**src/rtl/arm_mem_pkg.sv**
```systemverilog
`default_nettype none
// ============================================================================
//  Module      : arm_mem_pkg
//  Description : Shared types and constants for the data-memory SRAM path.
//                Holds the controller state encoding, the SRAM bus widths
//                and the default byte address of data-memory word 0.
//  Revision    : 1.0 - initial release
// ============================================================================
package arm_mem_pkg;

    localparam int          SRAM_ADDR_W         = 18;
    localparam int          SRAM_DATA_W         = 16;
    localparam logic [31:0] DEFAULT_BASE_ADDR   = 32'd1024;
    localparam int          DEFAULT_WAIT_CYCLES = 5;

    // IDLE -> LOW (low half-word) -> HIGH (high half-word) -> DONE -> IDLE
    typedef enum logic [1:0] {
        IDLE = 2'd0,
        LOW  = 2'd1,
        HIGH = 2'd2,
        DONE = 2'd3
    } mem_state_t;

endpackage
`default_nettype wire

```
**src/rtl/sram_wait_counter.sv**
```systemverilog
`default_nettype none
// ============================================================================
//  Module      : sram_wait_counter
//  Description : 4-bit wait-state counter shared by both half-word phases.
//                Clear has priority over enable. o_terminal flags the last
//                count (WAIT_CYCLES-1) of a phase.
//  Ports       : clk, rst      - clock, asynchronous active-high reset
//                i_clear       - force the count back to zero
//                i_enable      - advance the count by one
//                o_count       - current count
//                o_terminal    - high when o_count == WAIT_CYCLES-1
//  Revision    : 1.0 - initial release
// ============================================================================
module sram_wait_counter
    import arm_mem_pkg::*;
#(
    parameter int WAIT_CYCLES = DEFAULT_WAIT_CYCLES
) (
    input  logic       clk,
    input  logic       rst,
    input  logic       i_clear,
    input  logic       i_enable,
    output logic [3:0] o_count,
    output logic       o_terminal
);

    localparam logic [3:0] c_last = 4'(WAIT_CYCLES - 1);

    logic [3:0] r_count;

    always_ff @(posedge clk or posedge rst) begin
        if (rst) begin
            r_count <= 4'd0;
        end else if (i_clear) begin
            r_count <= 4'd0;
        end else if (i_enable) begin
            r_count <= r_count + 4'd1;
        end
    end

    assign o_count    = r_count;
    assign o_terminal = (r_count == c_last);

endmodule
`default_nettype wire

```
**src/rtl/sram_controller.sv**
```systemverilog
`default_nettype none
// ============================================================================
//  Module      : sram_controller
//  Description : Turns each 32-bit MEM-stage load/store into two 16-bit
//                accesses to an asynchronous SRAM (low half, then high half),
//                each held for WAIT_CYCLES cycles. ready is low while an
//                access is in flight and is used to freeze the pipeline.
//  Ports       : clk, rst               - clock, async active-high reset
//                mem_r_en, mem_w_en     - load / store request
//                address, write_data    - byte address, store data
//                read_data              - load result (registered)
//                ready                  - no access pending
//                sram_addr              - SRAM half-word address
//                sram_dq_out/oe/in      - pad data out, output enable, in
//                sram_we_n/ce_n/oe_n/ub_n/lb_n - active-low SRAM strobes
//  Revision    : 1.0 - initial release
// ============================================================================
module sram_controller
    import arm_mem_pkg::*;
#(
    parameter logic [31:0] BASE_ADDR   = DEFAULT_BASE_ADDR,
    parameter int          WAIT_CYCLES = DEFAULT_WAIT_CYCLES
) (
    input  logic                   clk,
    input  logic                   rst,
    input  logic                   mem_r_en,
    input  logic                   mem_w_en,
    input  logic [31:0]            address,
    input  logic [31:0]            write_data,
    output logic [31:0]            read_data,
    output logic                   ready,
    output logic [SRAM_ADDR_W-1:0] sram_addr,
    output logic [SRAM_DATA_W-1:0] sram_dq_out,
    output logic                   sram_dq_oe,
    input  logic [SRAM_DATA_W-1:0] sram_dq_in,
    output logic                   sram_we_n,
    output logic                   sram_ce_n,
    output logic                   sram_oe_n,
    output logic                   sram_ub_n,
    output logic                   sram_lb_n
);

    // Count value one before the last: the registered we_n must rise on
    // entry to the last count, so it is decided one cycle early.
    localparam logic [3:0] c_pre_last = 4'(WAIT_CYCLES - 2);

    mem_state_t                  r_state;
    logic                        r_write;
    logic [SRAM_ADDR_W-2:0]      r_word;
    logic [31:0]                 r_wdata;
    logic [SRAM_DATA_W-1:0]      r_low_buf;

    logic [31:0]                 w_offset;
    logic [SRAM_ADDR_W-2:0]      w_word;
    logic                        w_busy;
    logic [3:0]                  w_count;
    logic                        w_terminal;
    logic                        w_pre_last;
    logic                        w_unused_offset;

    // Word index relative to data memory; bits above the SRAM range and the
    // byte offset are dropped without any range check.
    assign w_offset        = address - BASE_ADDR;
    assign w_word          = w_offset[SRAM_ADDR_W:2];
    assign w_unused_offset = ^{w_offset[31:SRAM_ADDR_W+1], w_offset[1:0]};

    assign w_busy     = (r_state == LOW) || (r_state == HIGH);
    assign w_pre_last = (w_count == c_pre_last);

    // Counter restarts at zero for each half: cleared outside the busy
    // phases and on the terminal count of a phase.
    sram_wait_counter #(
        .WAIT_CYCLES (WAIT_CYCLES)
    ) u_wait_counter (
        .clk        (clk),
        .rst        (rst),
        .i_clear    (~w_busy | w_terminal),
        .i_enable   (w_busy),
        .o_count    (w_count),
        .o_terminal (w_terminal)
    );

    // ready drops in the same cycle a request appears in IDLE so the
    // pipeline freezes before the request edge.
    assign ready = (r_state == IDLE) ? ~(mem_r_en | mem_w_en)
                                     : (r_state == DONE);

    // SRAM outputs are loaded with the value for the *next* cycle so that
    // they are glitch-free registers aligned with the state.
    always_ff @(posedge clk or posedge rst) begin
        if (rst) begin
            r_state     <= IDLE;
            r_write     <= 1'b0;
            r_word      <= '0;
            r_wdata     <= '0;
            r_low_buf   <= '0;
            read_data   <= '0;
            sram_addr   <= '0;
            sram_dq_out <= '0;
            sram_dq_oe  <= 1'b0;
            sram_we_n   <= 1'b1;
            sram_ce_n   <= 1'b1;
            sram_oe_n   <= 1'b1;
            sram_ub_n   <= 1'b1;
            sram_lb_n   <= 1'b1;
        end else begin
            case (r_state)
                IDLE: begin
                    if (mem_w_en | mem_r_en) begin
                        // Store wins when both enables are high.
                        r_state     <= LOW;
                        r_write     <= mem_w_en;
                        r_word      <= w_word;
                        r_wdata     <= write_data;
                        sram_addr   <= {w_word, 1'b0};
                        sram_ce_n   <= 1'b0;
                        sram_ub_n   <= 1'b0;
                        sram_lb_n   <= 1'b0;
                        sram_oe_n   <= mem_w_en;
                        sram_we_n   <= ~mem_w_en;
                        sram_dq_oe  <= mem_w_en;
                        sram_dq_out <= mem_w_en ? write_data[15:0] : '0;
                    end
                end

                LOW: begin
                    if (w_terminal) begin
                        r_state     <= HIGH;
                        r_low_buf   <= sram_dq_in;
                        sram_addr   <= {r_word, 1'b1};
                        sram_we_n   <= ~r_write;
                        sram_dq_out <= r_write ? r_wdata[31:16] : '0;
                    end else begin
                        sram_we_n   <= ~r_write | w_pre_last;
                    end
                end

                HIGH: begin
                    if (w_terminal) begin
                        r_state    <= DONE;
                        if (!r_write) begin
                            read_data <= {sram_dq_in, r_low_buf};
                        end
                        sram_ce_n  <= 1'b1;
                        sram_ub_n  <= 1'b1;
                        sram_lb_n  <= 1'b1;
                        sram_oe_n  <= 1'b1;
                        sram_we_n  <= 1'b1;
                        sram_dq_oe <= 1'b0;
                    end else begin
                        sram_we_n  <= ~r_write | w_pre_last;
                    end
                end

                DONE: begin
                    r_state <= IDLE;
                end

                default: begin
                    r_state <= IDLE;
                end
            endcase
        end
    end

endmodule
`default_nettype wire

```
**config.mk**
```make
export PLATFORM = asap7
export DESIGN_NAME = sram_controller
export DESIGN_NICKNAME = d
export VERILOG_FILES = /design/src/rtl/arm_mem_pkg.sv /design/src/rtl/sram_wait_counter.sv /design/src/rtl/sram_controller.sv
export SDC_FILE = /design/constraint.sdc
export NUM_CORES = 1
export LEC_CHECK = 0
export BUFFER_PORTS_ARGS = -buffer_cell BUFx2_ASAP7_75t_R
export CAP_MARGIN = 20
export CELL_PAD_IN_SITES_DETAIL_PLACEMENT = 0
export CELL_PAD_IN_SITES_GLOBAL_PLACEMENT = 1
export CORE_ASPECT_RATIO = 1.75
export CORE_UTILIZATION = 44
export CORNER = TC
export DETAILED_ROUTE_END_ITERATION = 6
export GPL_TIMING_DRIVEN = 0
export MAX_ROUTING_LAYER = M5
export PLACE_DENSITY = 0.91
export SKIP_CTS_REPAIR_TIMING = 1
export SYNTH_ARGS = -nofsm -noshare
export SYNTH_HDL_FRONTEND = slang
export SYNTH_HIERARCHICAL = 1
export SYNTH_MINIMUM_KEEP_SIZE = 0
export SYNTH_SLANG_ARGS = --single-unit
```
**constraint.sdc**
```tcl
# times in ps, capacitances in fF
create_clock -name clk -period 660 [get_ports clk]
set_input_delay 66 -clock clk [delete_from_list [all_inputs] [get_ports clk]]
set_output_delay 66 -clock clk [all_outputs]
set_load 1 [all_outputs]
```
**asap7_excerpts/config.mk**
```make
# Excerpt of asap7/config.mk
# The design's config.mk overrides what is set with ?=.
export DONT_USE_CELLS          = *x1p*_ASAP7* *xp*_ASAP7*
export DONT_USE_CELLS          += SDF* ICG*
export IO_PLACER_H             ?= M4
export IO_PLACER_V             ?= M5
export PLACE_DENSITY ?= 0.60
export MIN_ROUTING_LAYER       ?= M2
export MIN_CLK_ROUTING_LAYER   ?= M4
export MAX_ROUTING_LAYER       ?= M7
```
**asap7_excerpts/tech.lef**
```lef
# Excerpt of asap7/lef/asap7_tech_1x_201209.lef
LAYER M2
  TYPE ROUTING ;
  DIRECTION HORIZONTAL ;
  WIDTH 0.018 ;
  PITCH 0.045 0.036 ;
END M2
LAYER M3
  TYPE ROUTING ;
  DIRECTION VERTICAL ;
  PITCH 0.036 ;
  WIDTH 0.018 ;
END M3
LAYER M4
  TYPE ROUTING ;
  DIRECTION HORIZONTAL ;
  PITCH 0.048 ;
  WIDTH 0.024 ;
END M4
LAYER M5
  TYPE ROUTING ;
  DIRECTION VERTICAL ;
  PITCH 0.048 ;
  WIDTH 0.024 ;
END M5
LAYER M6
  TYPE ROUTING ;
  DIRECTION HORIZONTAL ;
  PITCH 0.064 ;
  WIDTH 0.032 ;
END M6
LAYER M7
  TYPE ROUTING ;
  DIRECTION VERTICAL ;
  PITCH 0.064 ;
  WIDTH 0.032 ;
  TYPE ROUTING ;
  DIRECTION VERTICAL ;
END M7
# Excerpt of asap7/lef/asap7sc7p5t_28_R_1x_220121a.lef
SITE asap7sc7p5t
  CLASS CORE ;
  SIZE 0.054 BY 0.270 ;
END asap7sc7p5t
```
**asap7_excerpts/setRC.tcl**
```tcl
# Excerpt of asap7/setRC.tcl
# kohm/um and fF/um, for estimates until the routed wires are extracted.
set_layer_rc -layer M2 -resistance 4.62311E-02 -capacitance 1.84542E-01
set_layer_rc -layer M3 -resistance 3.63251E-02 -capacitance 1.53955E-01
set_layer_rc -layer M4 -resistance 2.03083E-02 -capacitance 1.89434E-01
set_layer_rc -layer M5 -resistance 1.93005E-02 -capacitance 1.71593E-01
set_layer_rc -layer M6 -resistance 1.18619E-02 -capacitance 1.76146E-01
set_layer_rc -layer M7 -resistance 1.25311E-02 -capacitance 1.47030E-01
set_wire_rc -signal -resistance 3.23151E-02 -capacitance 1.73323E-01
set_wire_rc -clock -resistance 5.13971E-02 -capacitance 1.44549E-01
```
**asap7_excerpts/cells.lib**
```liberty
/* Excerpt of the cell library that the flow read, with its values unchanged. Cells: for some kinds
   of gate, the type with the most instances after synthesis of run 1. Some cells of the worst setup
   path after synthesis of run 1 are included. Delay tables are given for some arcs of that path,
   cut to the rows and columns near its slews and loads. Units and nominal conditions, the same in
   each file, are given once. Everything else is left out. */
/* asap7/lib/NLDM/asap7sc7p5t_INVBUF_RVT_TT_nldm_220122.lib.gz */
library (asap7sc7p5t_INVBUF_RVT_TT_nldm_211120) {
  delay_model : table_lookup;
  capacitive_load_unit (1,ff);
  leakage_power_unit : "1pW";
  time_unit : "1ps";
  voltage_unit : "1V";
  input_threshold_pct_fall : 50;
  input_threshold_pct_rise : 50;
  nom_temperature : 25;
  nom_voltage : 0.7;
  output_threshold_pct_fall : 50;
  output_threshold_pct_rise : 50;
  slew_lower_threshold_pct_fall : 10;
  slew_lower_threshold_pct_rise : 10;
  slew_upper_threshold_pct_fall : 90;
  slew_upper_threshold_pct_rise : 90;
  operating_conditions (PVT_0P7V_25C) {
    process : 1;
    temperature : 25;
    voltage : 0.7;
  }
  lu_table_template (delay_template_7x7_x1) {
    variable_1 : input_net_transition;
    variable_2 : total_output_net_capacitance;
  }
  cell (INVx1_ASAP7_75t_R) {
    area : 0.04374;
    leakage_power () {
      value : 51.1588;
    }
    pin (Y) {
      direction : output;
      function : "!A";
    }
    pin (A) {
      direction : input;
      capacitance : 0.619928;
    }
  }
  cell (INVx2_ASAP7_75t_R) {
    area : 0.05832;
    pin (Y) {
      direction : output;
      function : "!A";
      timing () {
        related_pin : "A";
        timing_sense : negative_unate;
        timing_type : combinational;
        cell_fall (delay_template_7x7_x1) {
          index_1 ("10, 20, 40");
          index_2 ("1.44, 2.88");
          values ( \
            "7.30973, 9.83937", \
            "9.59509, 12.9774", \
            "12.5998, 17.2747" \
          );
        }
      }
    }
    pin (A) {
      direction : input;
      capacitance : 1.19281;
    }
  }
}
/* asap7/lib/NLDM/asap7sc7p5t_OA_RVT_TT_nldm_211120.lib.gz */
library (asap7sc7p5t_OA_RVT_TT_nldm_211120) {
  cell (OA21x2_ASAP7_75t_R) {
    area : 0.10206;
    leakage_power () {
      value : 177.822;
    }
    pin (Y) {
      direction : output;
      function : "(A1 * B) + (A2 * B)";
    }
    pin (A1) {
      direction : input;
      capacitance : 0.554684;
    }
    pin (A2) {
      direction : input;
      capacitance : 0.584891;
    }
    pin (B) {
      direction : input;
      capacitance : 0.572654;
    }
  }
}
/* asap7/lib/NLDM/asap7sc7p5t_SEQ_RVT_TT_nldm_220123.lib */
library (asap7sc7p5t_SEQ_RVT_TT_nldm_220123) {
  lu_table_template (delay_template_7x7) {
    variable_1 : input_net_transition;
    variable_2 : total_output_net_capacitance;
  }
  cell (DFFASRHQNx1_ASAP7_75t_R) {
    area : 0.37908;
    leakage_power () {
      value : 288.555;
    }
    pin (QN) {
      direction : output;
      function : "IQN";
      timing () {
        related_pin : "CLK";
        timing_sense : non_unate;
        timing_type : rising_edge;
        cell_rise (delay_template_7x7) {
          index_1 ("5, 10");
          index_2 ("1.44, 2.88, 5.76");
          values ( \
            "56.4726, 65.0016, 79.1087", \
            "58.1956, 66.7304, 80.8384" \
          );
        }
      }
    }
    pin (CLK) {
      direction : input;
      capacitance : 0.462899;
    }
    pin (D) {
      direction : input;
      capacitance : 0.561679;
    }
    pin (RESETN) {
      direction : input;
      capacitance : 0.73979;
    }
    pin (SETN) {
      direction : input;
      capacitance : 1.07945;
    }
    ff (IQN,IQNN) {
      clear : "!SETN";
      clocked_on : "CLK";
      next_state : "!D";
      preset : "!RESETN";
    }
  }
}
/* asap7/lib/NLDM/asap7sc7p5t_SIMPLE_RVT_TT_nldm_211120.lib.gz */
library (asap7sc7p5t_SIMPLE_RVT_TT_nldm_211120) {
  lu_table_template (delay_template_7x7_x1) {
    variable_1 : input_net_transition;
    variable_2 : total_output_net_capacitance;
  }
  cell (AND4x1_ASAP7_75t_R) {
    area : 0.10206;
    pin (Y) {
      direction : output;
      function : "(A * B * C * D)";
      timing () {
        related_pin : "B";
        timing_sense : positive_unate;
        timing_type : combinational;
        cell_rise (delay_template_7x7_x1) {
          index_1 ("20, 40, 80, 160");
          index_2 ("0.72, 1.44");
          values ( \
            "31.2459, 35.3909", \
            "35.6354, 39.8292", \
            "42.0412, 46.3338", \
            "51.1618, 55.6198" \
          );
        }
      }
    }
    pin (A) {
      direction : input;
      capacitance : 0.59462;
    }
    pin (B) {
      direction : input;
      capacitance : 0.552521;
    }
    pin (C) {
      direction : input;
      capacitance : 0.549304;
    }
    pin (D) {
      direction : input;
      capacitance : 0.567779;
    }
  }
  cell (NAND2x1_ASAP7_75t_R) {
    area : 0.08748;
    leakage_power () {
      value : 91.2355;
    }
    pin (Y) {
      direction : output;
      function : "(!A) + (!B)";
      timing () {
        related_pin : "B";
        timing_sense : negative_unate;
        timing_type : combinational;
        cell_rise (delay_template_7x7_x1) {
          index_1 ("10, 20, 40");
          index_2 ("0.72, 1.44");
          values ( \
            "10.162, 13.1686", \
            "13.3084, 16.7799", \
            "17.7759, 22.5123" \
          );
        }
      }
    }
    pin (A) {
      direction : input;
      capacitance : 0.990183;
    }
    pin (B) {
      direction : input;
      capacitance : 0.990331;
    }
  }
  cell (OR2x2_ASAP7_75t_R) {
    area : 0.08748;
    leakage_power () {
      value : 150.186;
    }
    pin (Y) {
      direction : output;
      function : "(A) + (B)";
    }
    pin (A) {
      direction : input;
      capacitance : 0.506717;
    }
    pin (B) {
      direction : input;
      capacitance : 0.520764;
    }
  }
  cell (OR3x1_ASAP7_75t_R) {
    area : 0.08748;
    pin (Y) {
      direction : output;
      function : "(A) + (B) + (C)";
      timing () {
        related_pin : "C";
        timing_sense : positive_unate;
        timing_type : combinational;
        cell_fall (delay_template_7x7_x1) {
          index_1 ("10, 20, 40");
          index_2 ("0.72, 1.44, 2.88");
          values ( \
            "29.074, 32.6708, 38.621", \
            "31.1625, 34.7543, 40.6799", \
            "34.8504, 38.4776, 44.4442" \
          );
        }
      }
    }
    pin (A) {
      direction : input;
      capacitance : 0.591509;
    }
    pin (B) {
      direction : input;
      capacitance : 0.553062;
    }
    pin (C) {
      direction : input;
      capacitance : 0.553348;
    }
  }
}
```
== Word-level counts from Yosys, hierarchy flattened ==
Index checks and enable logic that the tools add are counted.

* Output and inout port bits: 73
* Input port bits: 84
* Word-level logic and storage cells: 69
* Flip-flop bits (word level): 142

* Multiplexer cells: 26
* Reduce and logical (&&, ||, !) cells: 13
* Bitwise logic cells: 7
* Add/subtract/negate cells: 2
* Equal/unequal tests: 8

{| class="wikitable"
|+ Operators by type and width
! operator !! number
|-
| $mux 16 || 4
|-
| $mux 18 || 2
|-
| $pmux 18 s2 || 1
|-
| $pmux 16 s2 || 1
|-
| $sub 19x11->19 const B || 1
|-
| $reduce_and 3->1 || 4
|-
| $mux 1 || 8
|-
| $mux 4 || 2
|-
| $pmux 2 s4 || 1
|-
| $mux 2 || 3
|-
| $pmux 1 s2 || 3
|-
| $reduce_and 2->1 || 3
|-
| $reduce_bool 2->1 || 3
|-
| $add 4x1->4 const B || 1
|-
| $eq 2x2->1 const B || 2
|-
| $eq 4x2->1 const B || 1
|-
| $eq 4x3->1 const B || 1
|-
| $ne 2x2->1 const B || 2
|-
| $not 1->1 || 4
|-
| $or 1x1->1 || 3
|-
| $pmux 1 s3 || 1
|-
| $reduce_bool 3->1 || 1
|-
| $eq 2x1->1 const B || 1
|-
| $logic_not 2->1 || 1
|-
| other kinds (2) || 2
|}

== Depth between registers and ports, before layout ==
Gate-level depths: netlist of run 1.

* Depth in word-level cells: 5
* Gate-level depth with buffers: 9
* Gate-level depth less buffers: 6

== Hierarchy ==
Netlist of run 1, hierarchy kept.

{| class="wikitable"
|+ Modules (own cells, without submodules)
! module !! sequential area each (um^2) !! times used !! area an instance (um^2) !! cells each
|-
| sram_controller || 46.248 || 1 || 84.229 || 553
|-
| sram_wait_counter || 1.516 || 1 || 3.426 || 25
|}

== Least setup slack after synthesis of run 1 ==
No wires, ideal clock.

* Path type: reg2reg
* Start: register u_wait_counter.r_count[0] (netlist: u_wait_counter/o_count[0])
* End: register r_low_buf[1]
* Stages on the path, launching flop included: 9
* Library setup time: 18.9 ps
* Path buffers: 3
* Clock period less this slack: 308.3 ps
* Required time: 641.1 ps
* Setup slack: 351.7 ps
* Data arrival time: 289.4 ps
* Path through: DFFASRHQNx1 AND4x1 BUFx2 INVx2 OR3x1 BUFx2 BUFx2 NAND2x1 OA21x2

* Cells in the longest elaborated chain, start to end: 2

{| class="wikitable"
|+ Ends and longest elaborated chain
! item !! RTL line !! source
|-
| start: declaration || sram_wait_counter.sv:29 || <nowiki>logic [3:0] r_count;</nowiki>
|-
| start signal: assignment || sram_wait_counter.sv:37 || <nowiki>r_count <= r_count + 4'd1;</nowiki>
|-
| $eq 4x3->1 || sram_wait_counter.sv:42 || <nowiki>assign o_terminal = (r_count == c_last);</nowiki>
|-
| named net w_terminal || sram_controller.sv:57 || <nowiki>logic w_terminal;</nowiki>
|-
| $reduce_and 2->1 (no line) || - ||
|-
| end signal: assignment || sram_controller.sv:129 || <nowiki>r_low_buf <= sram_dq_in;</nowiki>
|-
| end: declaration || sram_controller.sv:51 || <nowiki>logic [SRAM_DATA_W-1:0] r_low_buf;</nowiki>
|}

The timed path passes the listed nets, and every way through them passes these cells.
A chain may end at the register's enable or synchronous reset.

== Final worst setup path of run 1 ==
* Start: register r_state[0]
* End: output port ready

* Cells in the longest elaborated chain, start to end: 2
* Elaborated cells on any way between the ends: 3
* Classes of those cells: eq/ne (1); mux (1); reduce/logical (1)

{| class="wikitable"
|+ Ends and longest elaborated chain
! item !! RTL line !! source
|-
| start: declaration || sram_controller.sv:47 || <nowiki>mem_state_t r_state;</nowiki>
|-
| start signal: assignment || sram_controller.sv:92 || <nowiki>r_state <= IDLE;</nowiki>
|-
| start signal: assignment || sram_controller.sv:111 || <nowiki>r_state <= LOW;</nowiki>
|-
| start signal: assignment || sram_controller.sv:128 || <nowiki>r_state <= HIGH;</nowiki>
|-
| $eq 2x2->1 / $logic_not 2->1 (equally long branches) || sram_controller.sv:86, sram_controller.sv:85 ||
|-
| $mux 1 * || sram_controller.sv:85 || <nowiki>assign ready = (r_state == IDLE) ? ~(mem_r_en | mem_w_en)</nowiki>
|-
| end: declaration || sram_controller.sv:31 || <nowiki>output logic ready,</nowiki>
|}

Every way passes the cells marked *; elsewhere a longest branch is shown, timed or not.

== Cells and area after synthesis of run 1, for the excerpt's cell types ==
{| class="wikitable"
|+ Cells by type
! library cell !! number !! total area (um^2)
|-
| DFFASRHQNx1 || 126 || 47.764
|-
| INVx1 || 100 || 4.374
|-
| OA21x2 || 94 || 9.594
|-
| NAND2x1 || 45 || 3.937
|-
| OR2x2 || 36 || 3.149
|-
| OR3x1 || 4 || 0.350
|-
| INVx2 || 4 || 0.233
|-
| AND4x1 || 2 || 0.204
|-
| types not in the excerpt (27) || 167 || 18.050
|-
| total || 578 || 87.655
|}

== Cell delays on the worst setup path before layout of run 1 ==
No wires, ideal clock.

* Path type: reg2reg
* Clock arrival at the launching flip-flop: 0.0 ps

{| class="wikitable"
|+ Arcs
! library cell !! arc !! edge in and out !! input slew (ps) !! fanout !! load (fF) !! arc delay (ps)
|-
| DFFASRHQNx1 || CLK -> QN || rise -> rise || 0.0 || 6 || 4.69 || 72.1
|-
| AND4x1 || B -> Y || rise -> rise || 54.3 || 1 || 0.53 || 36.8
|-
| BUFx2 || A -> Y || rise -> rise || 13.9 || 9 || 6.42 || 30.9
|-
| INVx2 || A -> Y || rise -> fall || 31.8 || 3 || 2.07 || 13.2
|-
| OR3x1 || C -> Y || fall -> fall || 14.2 || 1 || 0.53 || 29.0
|-
| BUFx2 || A -> Y || fall -> fall || 11.4 || 7 || 5.56 || 28.6
|-
| BUFx2 || A -> Y || fall -> fall || 23.0 || 10 || 9.90 || 40.0
|-
| NAND2x1 || B -> Y || fall -> rise || 37.3 || 1 || 0.57 || 16.2
|-
| OA21x2 || B -> Y || rise -> rise || 17.6 || 1 || 0.56 || 22.4
|}

* Data arrival time: 289.4 ps
* Required time: 641.1 ps
* Setup slack: 351.7 ps

==> results of run 1 <==
==> final cells by class <==
cell class / count / area (µm²)
Multi-Input combinational cell: 311 / 32.5
Sequential cell: 126 / 47.8
Timing Repair Buffer: 143 / 11.2
Tie cell: 126 / 5.51
Fill cell: 1055 / 82.0
Tap cell: 136 / 3.97
Inverter: 104 / 4.65
Buffer: 35 / 2.67
Clock inverter: 11 / 0.977
Clock buffer: 21 / 4.13
==> synthesized netlist by cell type, drive strengths merged <==
cell and count:
AOI22 1, AO21 13, OA21 94, AO22 1
AND3 11, XOR2 3, AOI21 17, OA211 10
AO32 3, NOR2 5, OR2 36, INV 104
OR3 4, AND2 11, BUF 35, AO221 17
XNOR2 4, NOR3 1, TIEHI 2, AOI211 2
DFFASRHQN 126, OR4 5, AND4 3, OA31 1
AOI221 1, OAI22 5, OAI21 16, OR5 2
NAND2 45
==> power breakdown <==
part	switching [mW]	internal [mW]	total, mW	leakage, nW
Clock	0.0989	0.136	0.235	7.27
Combinational	0.230	0.239	0.470	53.1
Sequential	0.0541	0.353	0.407	21.8
Total	0.383	0.729	1.11	82.2
==> state kept, by name, summed over array words and instances, names as in the netlist, 2 cells and up <==
signal                  cells
r_low_buf                  16
r_state                     2
r_wdata                    16
r_word                     17
read_data                  32
sram_addr                  18
sram_dq_out                16
u_wait_counter/o_count      4
==> stage by stage <==
stage               instance area, µm²  setup TNS [ps]
finish                             113               0
global route                       113               0
CTS                                113               0
detailed placement                 108               0
global placement                   107           -52.0
floorplan                         93.1               0
==> worst register-to-register path, stage delays in order, from the launching register on <==
cell         delay (ps)
DFFASRHQNx1          80
AND4x1               40
BUFx2                35
INVx2                17
OR3x1                31
BUFx2                30
BUFx2                44
NAND2x1              22
OA21x2               23
==> cells by family (layout without fill, tap and decap cells) <==
| family | count (synthesis) | in the layout |
|---|---|---|
| AOI/OAI and AO/OA | 181 | 181 |
| DFF | 126 | 126 |
| other | 2 | 126 |
| xor gates and xnor gates | 7 | 7 |
| buffers and inverters | 139 | 314 |
| and+or+nand+nor | 123 | 123 |
==> routing by layer <==
metal  part of all wire  global-route usage  vias up  wire length, µm
M7                    0                   -        -                0
M2                 0.32               0.175     3413              614
M3                 0.54               0.197      360             1020
M4                0.083              0.0270       88              158
M5                0.057              0.0395        0              109
M6                    0                   -        0                0
M1                    -                   -     2330                -
==> worst max path at each step <==
stage | from | to | cells after the start
floorplan | rst | sram_lb_n | 1
global placement | rst | sram_lb_n | 2
detailed placement | u_wait_counter/o_count[0] | r_low_buf[6] | 8
CTS | r_state[0] | ready | 4
global route | r_state[0] | ready | 4
finish | r_state[0] | ready | 4
==> results.yml, run 1 <==
route:
  dr.pass1.iters: 4
  drt_iter0_markers: 142
  final_antenna_net_count: 0
  vias_per_cell: 6.11
  drc: 0
  wl_per_cell_um: 1.87
  finalWirelength_um: 1900
  vias: 6191
min_path:
  hp-class: "primary input to register"
  min_from: "address[17]"
  worstHoldEndpoint: "r_word[15]"
  hold_depth: 3
critical_path:
  crit_buf_inv: 2
  r2r_start: "u_wait_counter/o_count[0]"
  timing.rr.end: "r_low_buf[1]"
  critical-path-top-delay-family: "flip-flops"
  crit_path_frequent_cell: "BUFx2"
  crit_slowest_cell: "DFFASRHQNx1"
  arrival_ps: 303
  required_ps: 594
  max_stage_delay_ps: 76
  cp-end-kind: "output pin"
  path_class: "register to output pin"
  crit_path_cell_trace: "BUFx2 -> XOR2x2 -> NOR2x1 -> BUFx2"
  cp-start-kind: "register"
  reg2reg_setup_slack_ps: 318
  cp_max_fo: 10
  reg2reg_depth: 8
logic_synthesis:
  syn_inst: 578
  synth_cell_type_count: 35
  synth_adder_area_share: 0
  ys_warn_count: 33
  synth_top_cell_area_share: 0.545
  synth-xor-area-share: 0.0130
  synth_compound_area_frac: 0.232
  avgSynthCellArea_um2: 0.152
  yosysSeqAreaShare: 0.545
  synth_area_leaders: "DFFASRHQNx1, OA21x2, INVx1"
  synthSimpleGateAreaFrac: 0.126
  synth_seq_cells: 126
  synth_area_um2: 87.7
  synth_comb_area_leader: "compound AO/OA/AOI/OAI gates"
  synth_top_cell_by_area: "DFFASRHQNx1"
placement:
  post-place-ws_ps: 323
  place_congestion: 0.589
  dp_cells: 980
  dp_hpwl_um: 1480
  place.port_buffers: 140
finish:
  final_cells: 1013
  post-route-util: 0.580
  drive_above_1_share: 0.428
  num_antenna_cells: 0
  nets: 948
  syn2layout_area_growth_pct: 29.3
  final_cell_mix: "BUFx2, DFFASRHQNx1, TIEHIx1, INVx1, OA21x2"
  layout_commonest_cell: "BUFx2"
global_routing:
  track_usage: 0.117
  grt.overflow.total: 0
  grt_pass1_vias: 6063
  grt_pass1_wl_um: 3030
  grt_max_degree: 59
pwr:
  power_mw: 1.11
  p_leak_nw: 82.2
  power.density_mw_per_mm2: 9810
  ir_drop_v: 0.00349
cts:
  cts_tree: "built"
  cts_buffer_depth: 2
  htreeDepth: 4
  path_clk_slew_ps: 15
  clk_latency_ps: 85
  cts_buffers: 17
  clock_sink_count: 126
  cts-root-buf: "BUFx4"
sta:
  worst_slew_pin_slew_ps: 81.8
  period_minus_slack_ps: 369
  rsz0062_at_grt: "false"
  clock.fmax_mhz: 2710
  hold_viol_final: 0
  whs_ps: 5.31
  setup_ws_ps: 291
  relSlewSlack: 0.744
  finalSetupViolations: 0
  post-route-period-util: 0.559
  final.setup_skew_ps: 5.01
  slew_violations: 0
die:
  core_um2: 195
  io_pins: 157
  fp.dieW_um: 12.7
  start_util: 0.449
  num_rows: 68
  die_area_um2: 262
  die_h_um: 20.7
status:
  status: "completed"
run:
  cap_viol_max_count: 0
Note: power is estimated with default switching activity, not from simulation.
==> inputs of run 2 (changes only) <==
- ABC_AREA: not set -> 1
- CORE_UTILIZATION: 44 -> 40
- PLACE_DENSITY: 0.91 -> 0.88
- clock period: 660 -> 320 ps (I/O delays scaled with it)
==> run 2 against run 1 <==
  * Sequential share of layout area is 5.0 points lower
  * Via count is 11% higher
  * Clock power is 100% higher
  * Final cell count is 23% higher
  * Die area is 11% higher
  * Critical path depth is 6 higher
  * Hold slack worse by 0.73 ps
  * Synthesized cell count is 7.4% higher
  * Combinational power is 120% higher
  * Worst setup slack worse by 280 ps
  * Critical endpoint is now sram_addr[16]
==> results.yml, run 2 <==
status:
  status: "completed"
global_routing:
  grt.overflow.total: 0
  track_usage: 0.112
  grt_pass1_vias: 6162
  grt_max_degree: 57
  grt_pass1_wl_um: 3100
sta:
  period_minus_slack_ps: 307
  worst_slew_pin_slew_ps: 94.0
  setup_ws_ps: 12.7
  relSlewSlack: 0.706
  finalSetupViolations: 0
  final.setup_skew_ps: 4.93
  slew_violations: 0
  post-route-period-util: 0.960
  clock.fmax_mhz: 3250
  setup_tns_ps: 0
  hold_viol_final: 0
run:
  cap_viol_max_count: 0
logic_synthesis:
  synth_most_common_cell: "AO21x1"
  async_reset_ff_frac: 1.00
  synth_top_cell_by_area: "DFFASRHQNx1"
  synth_cell_type_count: 27
  ys_warn_count: 33
  ys.flop_type: "DFFASRHQNx1"
  synth_top_cell_area_share: 0.533
  synth_area_um2: 89.6
  synth_seq_cells: 126
  syn_inst: 621
  avgSynthCellArea_um2: 0.144
  ys_top_cells_by_count: "AO21x1, DFFASRHQNx1, NOR2x1"
  yosysSeqAreaShare: 0.533
  synth_area_leaders: "DFFASRHQNx1, AO21x1, NOR2x1"
pwr:
  swShare: 0.370
  ir_drop_v: 0.00715
  p_int_mw: 1.42
  p_clk_frac: 0.211
  p_seq_frac: 0.332
  power.density_mw_per_mm2: 17500
  pwr-share-comb: 0.458
  p_leak_nw: 93.2
  p_switching_mw: 0.833
placement:
  post-place-ws_ps: -28.9
  place.port_buffers: 140
  place_congestion: 0.570
  dp_hpwl_um: 1530
  dp_cells: 1033
  place_area_um2: 110
finish:
  syn2layout_area_growth_pct: 43.6
  largestRegisters: "read_data (32), sram_addr (18), r_word (17)"
  design_area_um2: 129
  fillers: 1169
  post-route-util: 0.581
  drive_above_1_share: 0.404
  final_cells: 1243
  top_register: "read_data"
  layout_commonest_cell: "BUFx2"
  final_cell_mix: "BUFx2, AO21x1, DFFASRHQNx1, TIEHIx1, NOR2x1"
  nets: 1168
  largest_register_ffs: 32
  num_antenna_cells: 0
route:
  final_antenna_net_count: 0
  vias_per_cell: 5.52
  wl_m2_um: 661
  dr.pass1.iters: 4
  wl_m4_um: 145
  m3_length_um: 1190
  drc: 0
  vias: 6865
  wl_per_cell_um: 1.68
  finalWirelength_um: 2090
  drt_iter0_markers: 58
die:
  io_pins: 157
  core_um2: 221
  die_area_um2: 290
  start_util: 0.405
  fp.dieW_um: 13.3
  num_rows: 73
  die_h_um: 21.8
critical_path:
  r2r_start: "u_wait_counter/o_count[3]"
  reg2reg_setup_slack_ps: 13
  cp-end-kind: "register"
  cp-start-kind: "register"
  cp_max_fo: 10
  required_ps: 384
  path_class: "register to register"
  startpoint: "u_wait_counter/o_count[3]"
  arrival_ps: 371
  reg2reg_depth: 10
  timing.rr.end: "sram_addr[16]"
min_path:
  hp-class: "primary input to register"
  worstHoldEndpoint: "sram_addr[15]"
  min_from: "address[16]"
  hold_depth: 6
cts:
  cts_buffers: 17
  cts-root-buf: "BUFx4"
  cts_tree: "built"
  path_clk_slew_ps: 15
  clock_sink_count: 126
  cts_buffer_depth: 2
  htreeDepth: 4
  clk_latency_ps: 85
run 2: worst max path at each step:
| stage | cells past startpoint | slack [ps] | to |
|---|---|---|---|
| 6_report | 10 | 13 | sram_addr[16] |
| 5_1_grt | 5 | -0.5 | ready |
| 4_1_cts | 10 | -31 | sram_addr[16] |
| 3_5_place_dp | 10 | -29 | sram_addr[17] |
| 3_3_place_gp | 2 | -49 | sram_lb_n |
| 2_1_floorplan | 10 | 6 | sram_addr[17] |
run 2: kinds of logic after synthesis:
group,after synthesis,synth area share
AO/OA/AOI/OAI,175,0.191
flip-flops,126,0.533
AND/OR/NAND/NOR,185,0.188
XOR/XNOR,4,0.00733
other,2,0.000977
buffers and inverters,129,0.0790
run 2: layout make-up:
class                   instances  area [µm²]  share of cell area
flip-flops and latches        126        47.8               0.371
tie cells                     126        5.51              0.0429
repair buffers                320        24.3               0.189
clock inverters                 9       0.700             0.00544
multi-input cells             364        34.7               0.270
inverters                      95        4.36              0.0339
plain buffers                  34        2.77              0.0215
clock buffers                  23        4.24              0.0330
well taps                     146        4.26              0.0331
run 2: power groups by stage:
stage	logic, mW	registers [mW]	clock network [mW]
global placement	0.912	0.755	0
finish	1.03	0.747	0.474
floorplan	0.734	0.746	0
detailed placement	0.923	0.756	0
global route	1.09	0.756	0.496
CTS	0.927	0.747	0.479
run 2: worst max-delay path: stages, from the launching register on:
cell	delay (ps)
DFFASRHQNx1	69
INVx3	13
NOR2x1	17
AND3x2	37
INVx2	17
NOR2x2	17
NOR2x2	16
BUFx3	29
BUFx6f	28
AO21x1	26
OAI21x1	13
run 2: per-layer routing:
metal / up-vias / global-route usage / part of all wire
M1: 2757 / - / -
M7: - / - / 0
M2: 3695 / 0.153 / 0.32
M6: 0 / - / 0
M3: 317 / 0.194 / 0.57
M5: 0 / 0.0403 / 0.045
M4: 96 / 0.0322 / 0.069
run 2: through the flow:
step	total power [mW]	hold slack (ps)
floorplan	1.48	19.5
global placement	1.67	42.9
detailed placement	1.68	46.3
CTS	2.15	-46.5
global route	2.34	0.0281
finish	2.25	4.58
==> inputs of run 3 (changes only) <==
- CELL_PAD_IN_SITES_DETAIL_PLACEMENT: 0 -> 2
- CELL_PAD_IN_SITES_GLOBAL_PLACEMENT: 1 -> 2
- CORE_UTILIZATION: 40 -> 33
==> run 3 against run 2 <==
  * Critical path depth did not move
  * Non-clock buffer count decreased by 65
  * Final cell count decreased by 4.3%
  * Routed wire length up 28%
  * Largest cell class unchanged
  * Sequential share of layout area up 0.67 points
  * Clock power increased by 39%
  * Clock skew grew 3.0 ps
  * Combinational power fell by 4%
  * Register-to-register slack got worse by 9 ps
==> results.yml, run 3 (synthesis results as in run 2) <==
placement:
  place_area_um2: 111
  place_congestion: 0.603
  place.port_buffers: 140
  dp_cells: 1047
  dp_hpwl_um: 1840
sta:
  setup_tns_ps: 0
  finalSetupViolations: 0
  final.setup_skew_ps: 7.93
  clock.fmax_mhz: 3160
  hold_viol_final: 0
  slew_violations: 0
  period_minus_slack_ps: 317
  post-route-period-util: 0.989
  worst_slew_pin_slew_ps: 101
  relSlewSlack: 0.684
critical_path:
  arrival_ps: 370
  path_class: "register to register"
  required_ps: 374
  cp_max_fo: 10
  cp_num_cells: 10
  crit_path_frequent_cell: "NOR2x2"
  max_stage_delay_ps: 65
  critical-path-top-delay-family: "simple AND/OR/NAND/NOR gates"
  reg2reg_depth: 10
  cp-start-kind: "register"
  crit_path_cell_trace: "INVx3 -> NOR2x1 -> AND3x2 -> INVx2 -> NOR2x2 -> NOR2x2 -> BUFx4f -> BUFx6f -> AO21x1 -> OAI21x1"
  crit_slowest_cell: "DFFASRHQNx1"
  cp-end-kind: "register"
  crit_buf_inv: 4
cts:
  clk_latency_ps: 79
  htreeDepth: 4
  clock_sink_count: 126
  path_clk_slew_ps: 12
  cts-root-buf: "BUFx8"
  cts_buffers: 17
  cts_tree: "built"
  cts_buffer_depth: 2
finish:
  layout_commonest_cell: "BUFx2"
  design_area_um2: 126
  syn2layout_area_growth_pct: 41.1
  final_cells: 1190
  largestRegisters: "read_data (32), sram_addr (18), r_word (17)"
  num_antenna_cells: 0
  top_register: "read_data"
  drive_above_1_share: 0.365
  multi_input_area_um2: 34.7
  seq_area_um2: 47.8
  final_cell_mix: "BUFx2, AO21x1, DFFASRHQNx1, TIEHIx1, NOR2x1"
  fillers: 1780
  nets: 1103
  largest_register_ffs: 32
global_routing:
  grt_pass1_vias: 6556
  grt_max_degree: 46
  grt.overflow.total: 0
  grt_pass1_wl_um: 3600
  track_usage: 0.112
pwr:
  power.density_mw_per_mm2: 19000
  p_leak_nw: 91.7
  power_mw: 2.40
  ir_drop_v: 0.00438
route:
  vias: 6985
  drt_iter0_markers: 89
  finalWirelength_um: 2670
  final_antenna_net_count: 0
  wl_per_cell_um: 2.24
  dr.pass1.iters: 4
  drc: 0
  vias_per_cell: 5.87
status:
  status: "completed"
die:
  die_area_um2: 344
  fp.dieW_um: 14.5
  core_um2: 268
  num_rows: 80
  io_pins: 157
  start_util: 0.334
  die_h_um: 23.8
min_path:
  hp-class: "primary input to asynchronous set/reset pin"
run:
  cap_viol_max_count: 0
[run 3: routing by layer]
layer | share of wire | routed length, µm | global-route usage
M3 | 0.57 | 1530 | 0.203
M4 | 0.056 | 149 | 0.0281
M5 | 0.040 | 106 | 0.0330
M6 | 0 | 0 | -
M2 | 0.33 | 882 | 0.152
M7 | 0 | 0 | -
[run 3: where the power goes]
group          switching [mW]  internal (mW)
sequential              0.118          0.635
combinational           0.539          0.448
clock                   0.213          0.445
[run 3: stage by stage]
stage	hold slack [ps]	setup slack, ps	util
CTS	-36.6	-36.3	0.439
global route	0.0569	-3.74	0.471
finish	1.72	3.38	0.471
floorplan	19.5	5.68	-
global placement	45.7	-55.5	0.410
detailed placement	48.5	-33.1	0.413
[run 3: worst min-delay path: cells and delay by family]
kind	cells	cell delay, ps
buffers and inverters	4	74
[run 3: layout make-up]
class | instances | area share
Clock inverter | 4 | 0.00231
Clock buffer | 26 | 0.0539
Timing Repair Buffer | 255 | 0.154
Tie cell | 126 | 0.0436
Tap cell | 160 | 0.0369
Buffer | 34 | 0.0222
Sequential cell | 126 | 0.378
Multi-Input combinational cell | 364 | 0.275
Inverter | 95 | 0.0345
[run 3: path summary, 6_finish.rpt]
check,startpoint,endpoint,slack (ps)
setup / recovery,u_wait_counter/o_count[3],sram_addr[16],3
hold / removal,rst,u_wait_counter/o_count[2],2
setup reg to reg,u_wait_counter/o_count[3],sram_addr[16],3
hold reg to reg,sram_oe_n,sram_oe_n,57
max in group asynchronous,rst,sram_lb_n,136
min in group clk,sram_dq_in[13],read_data[29],3
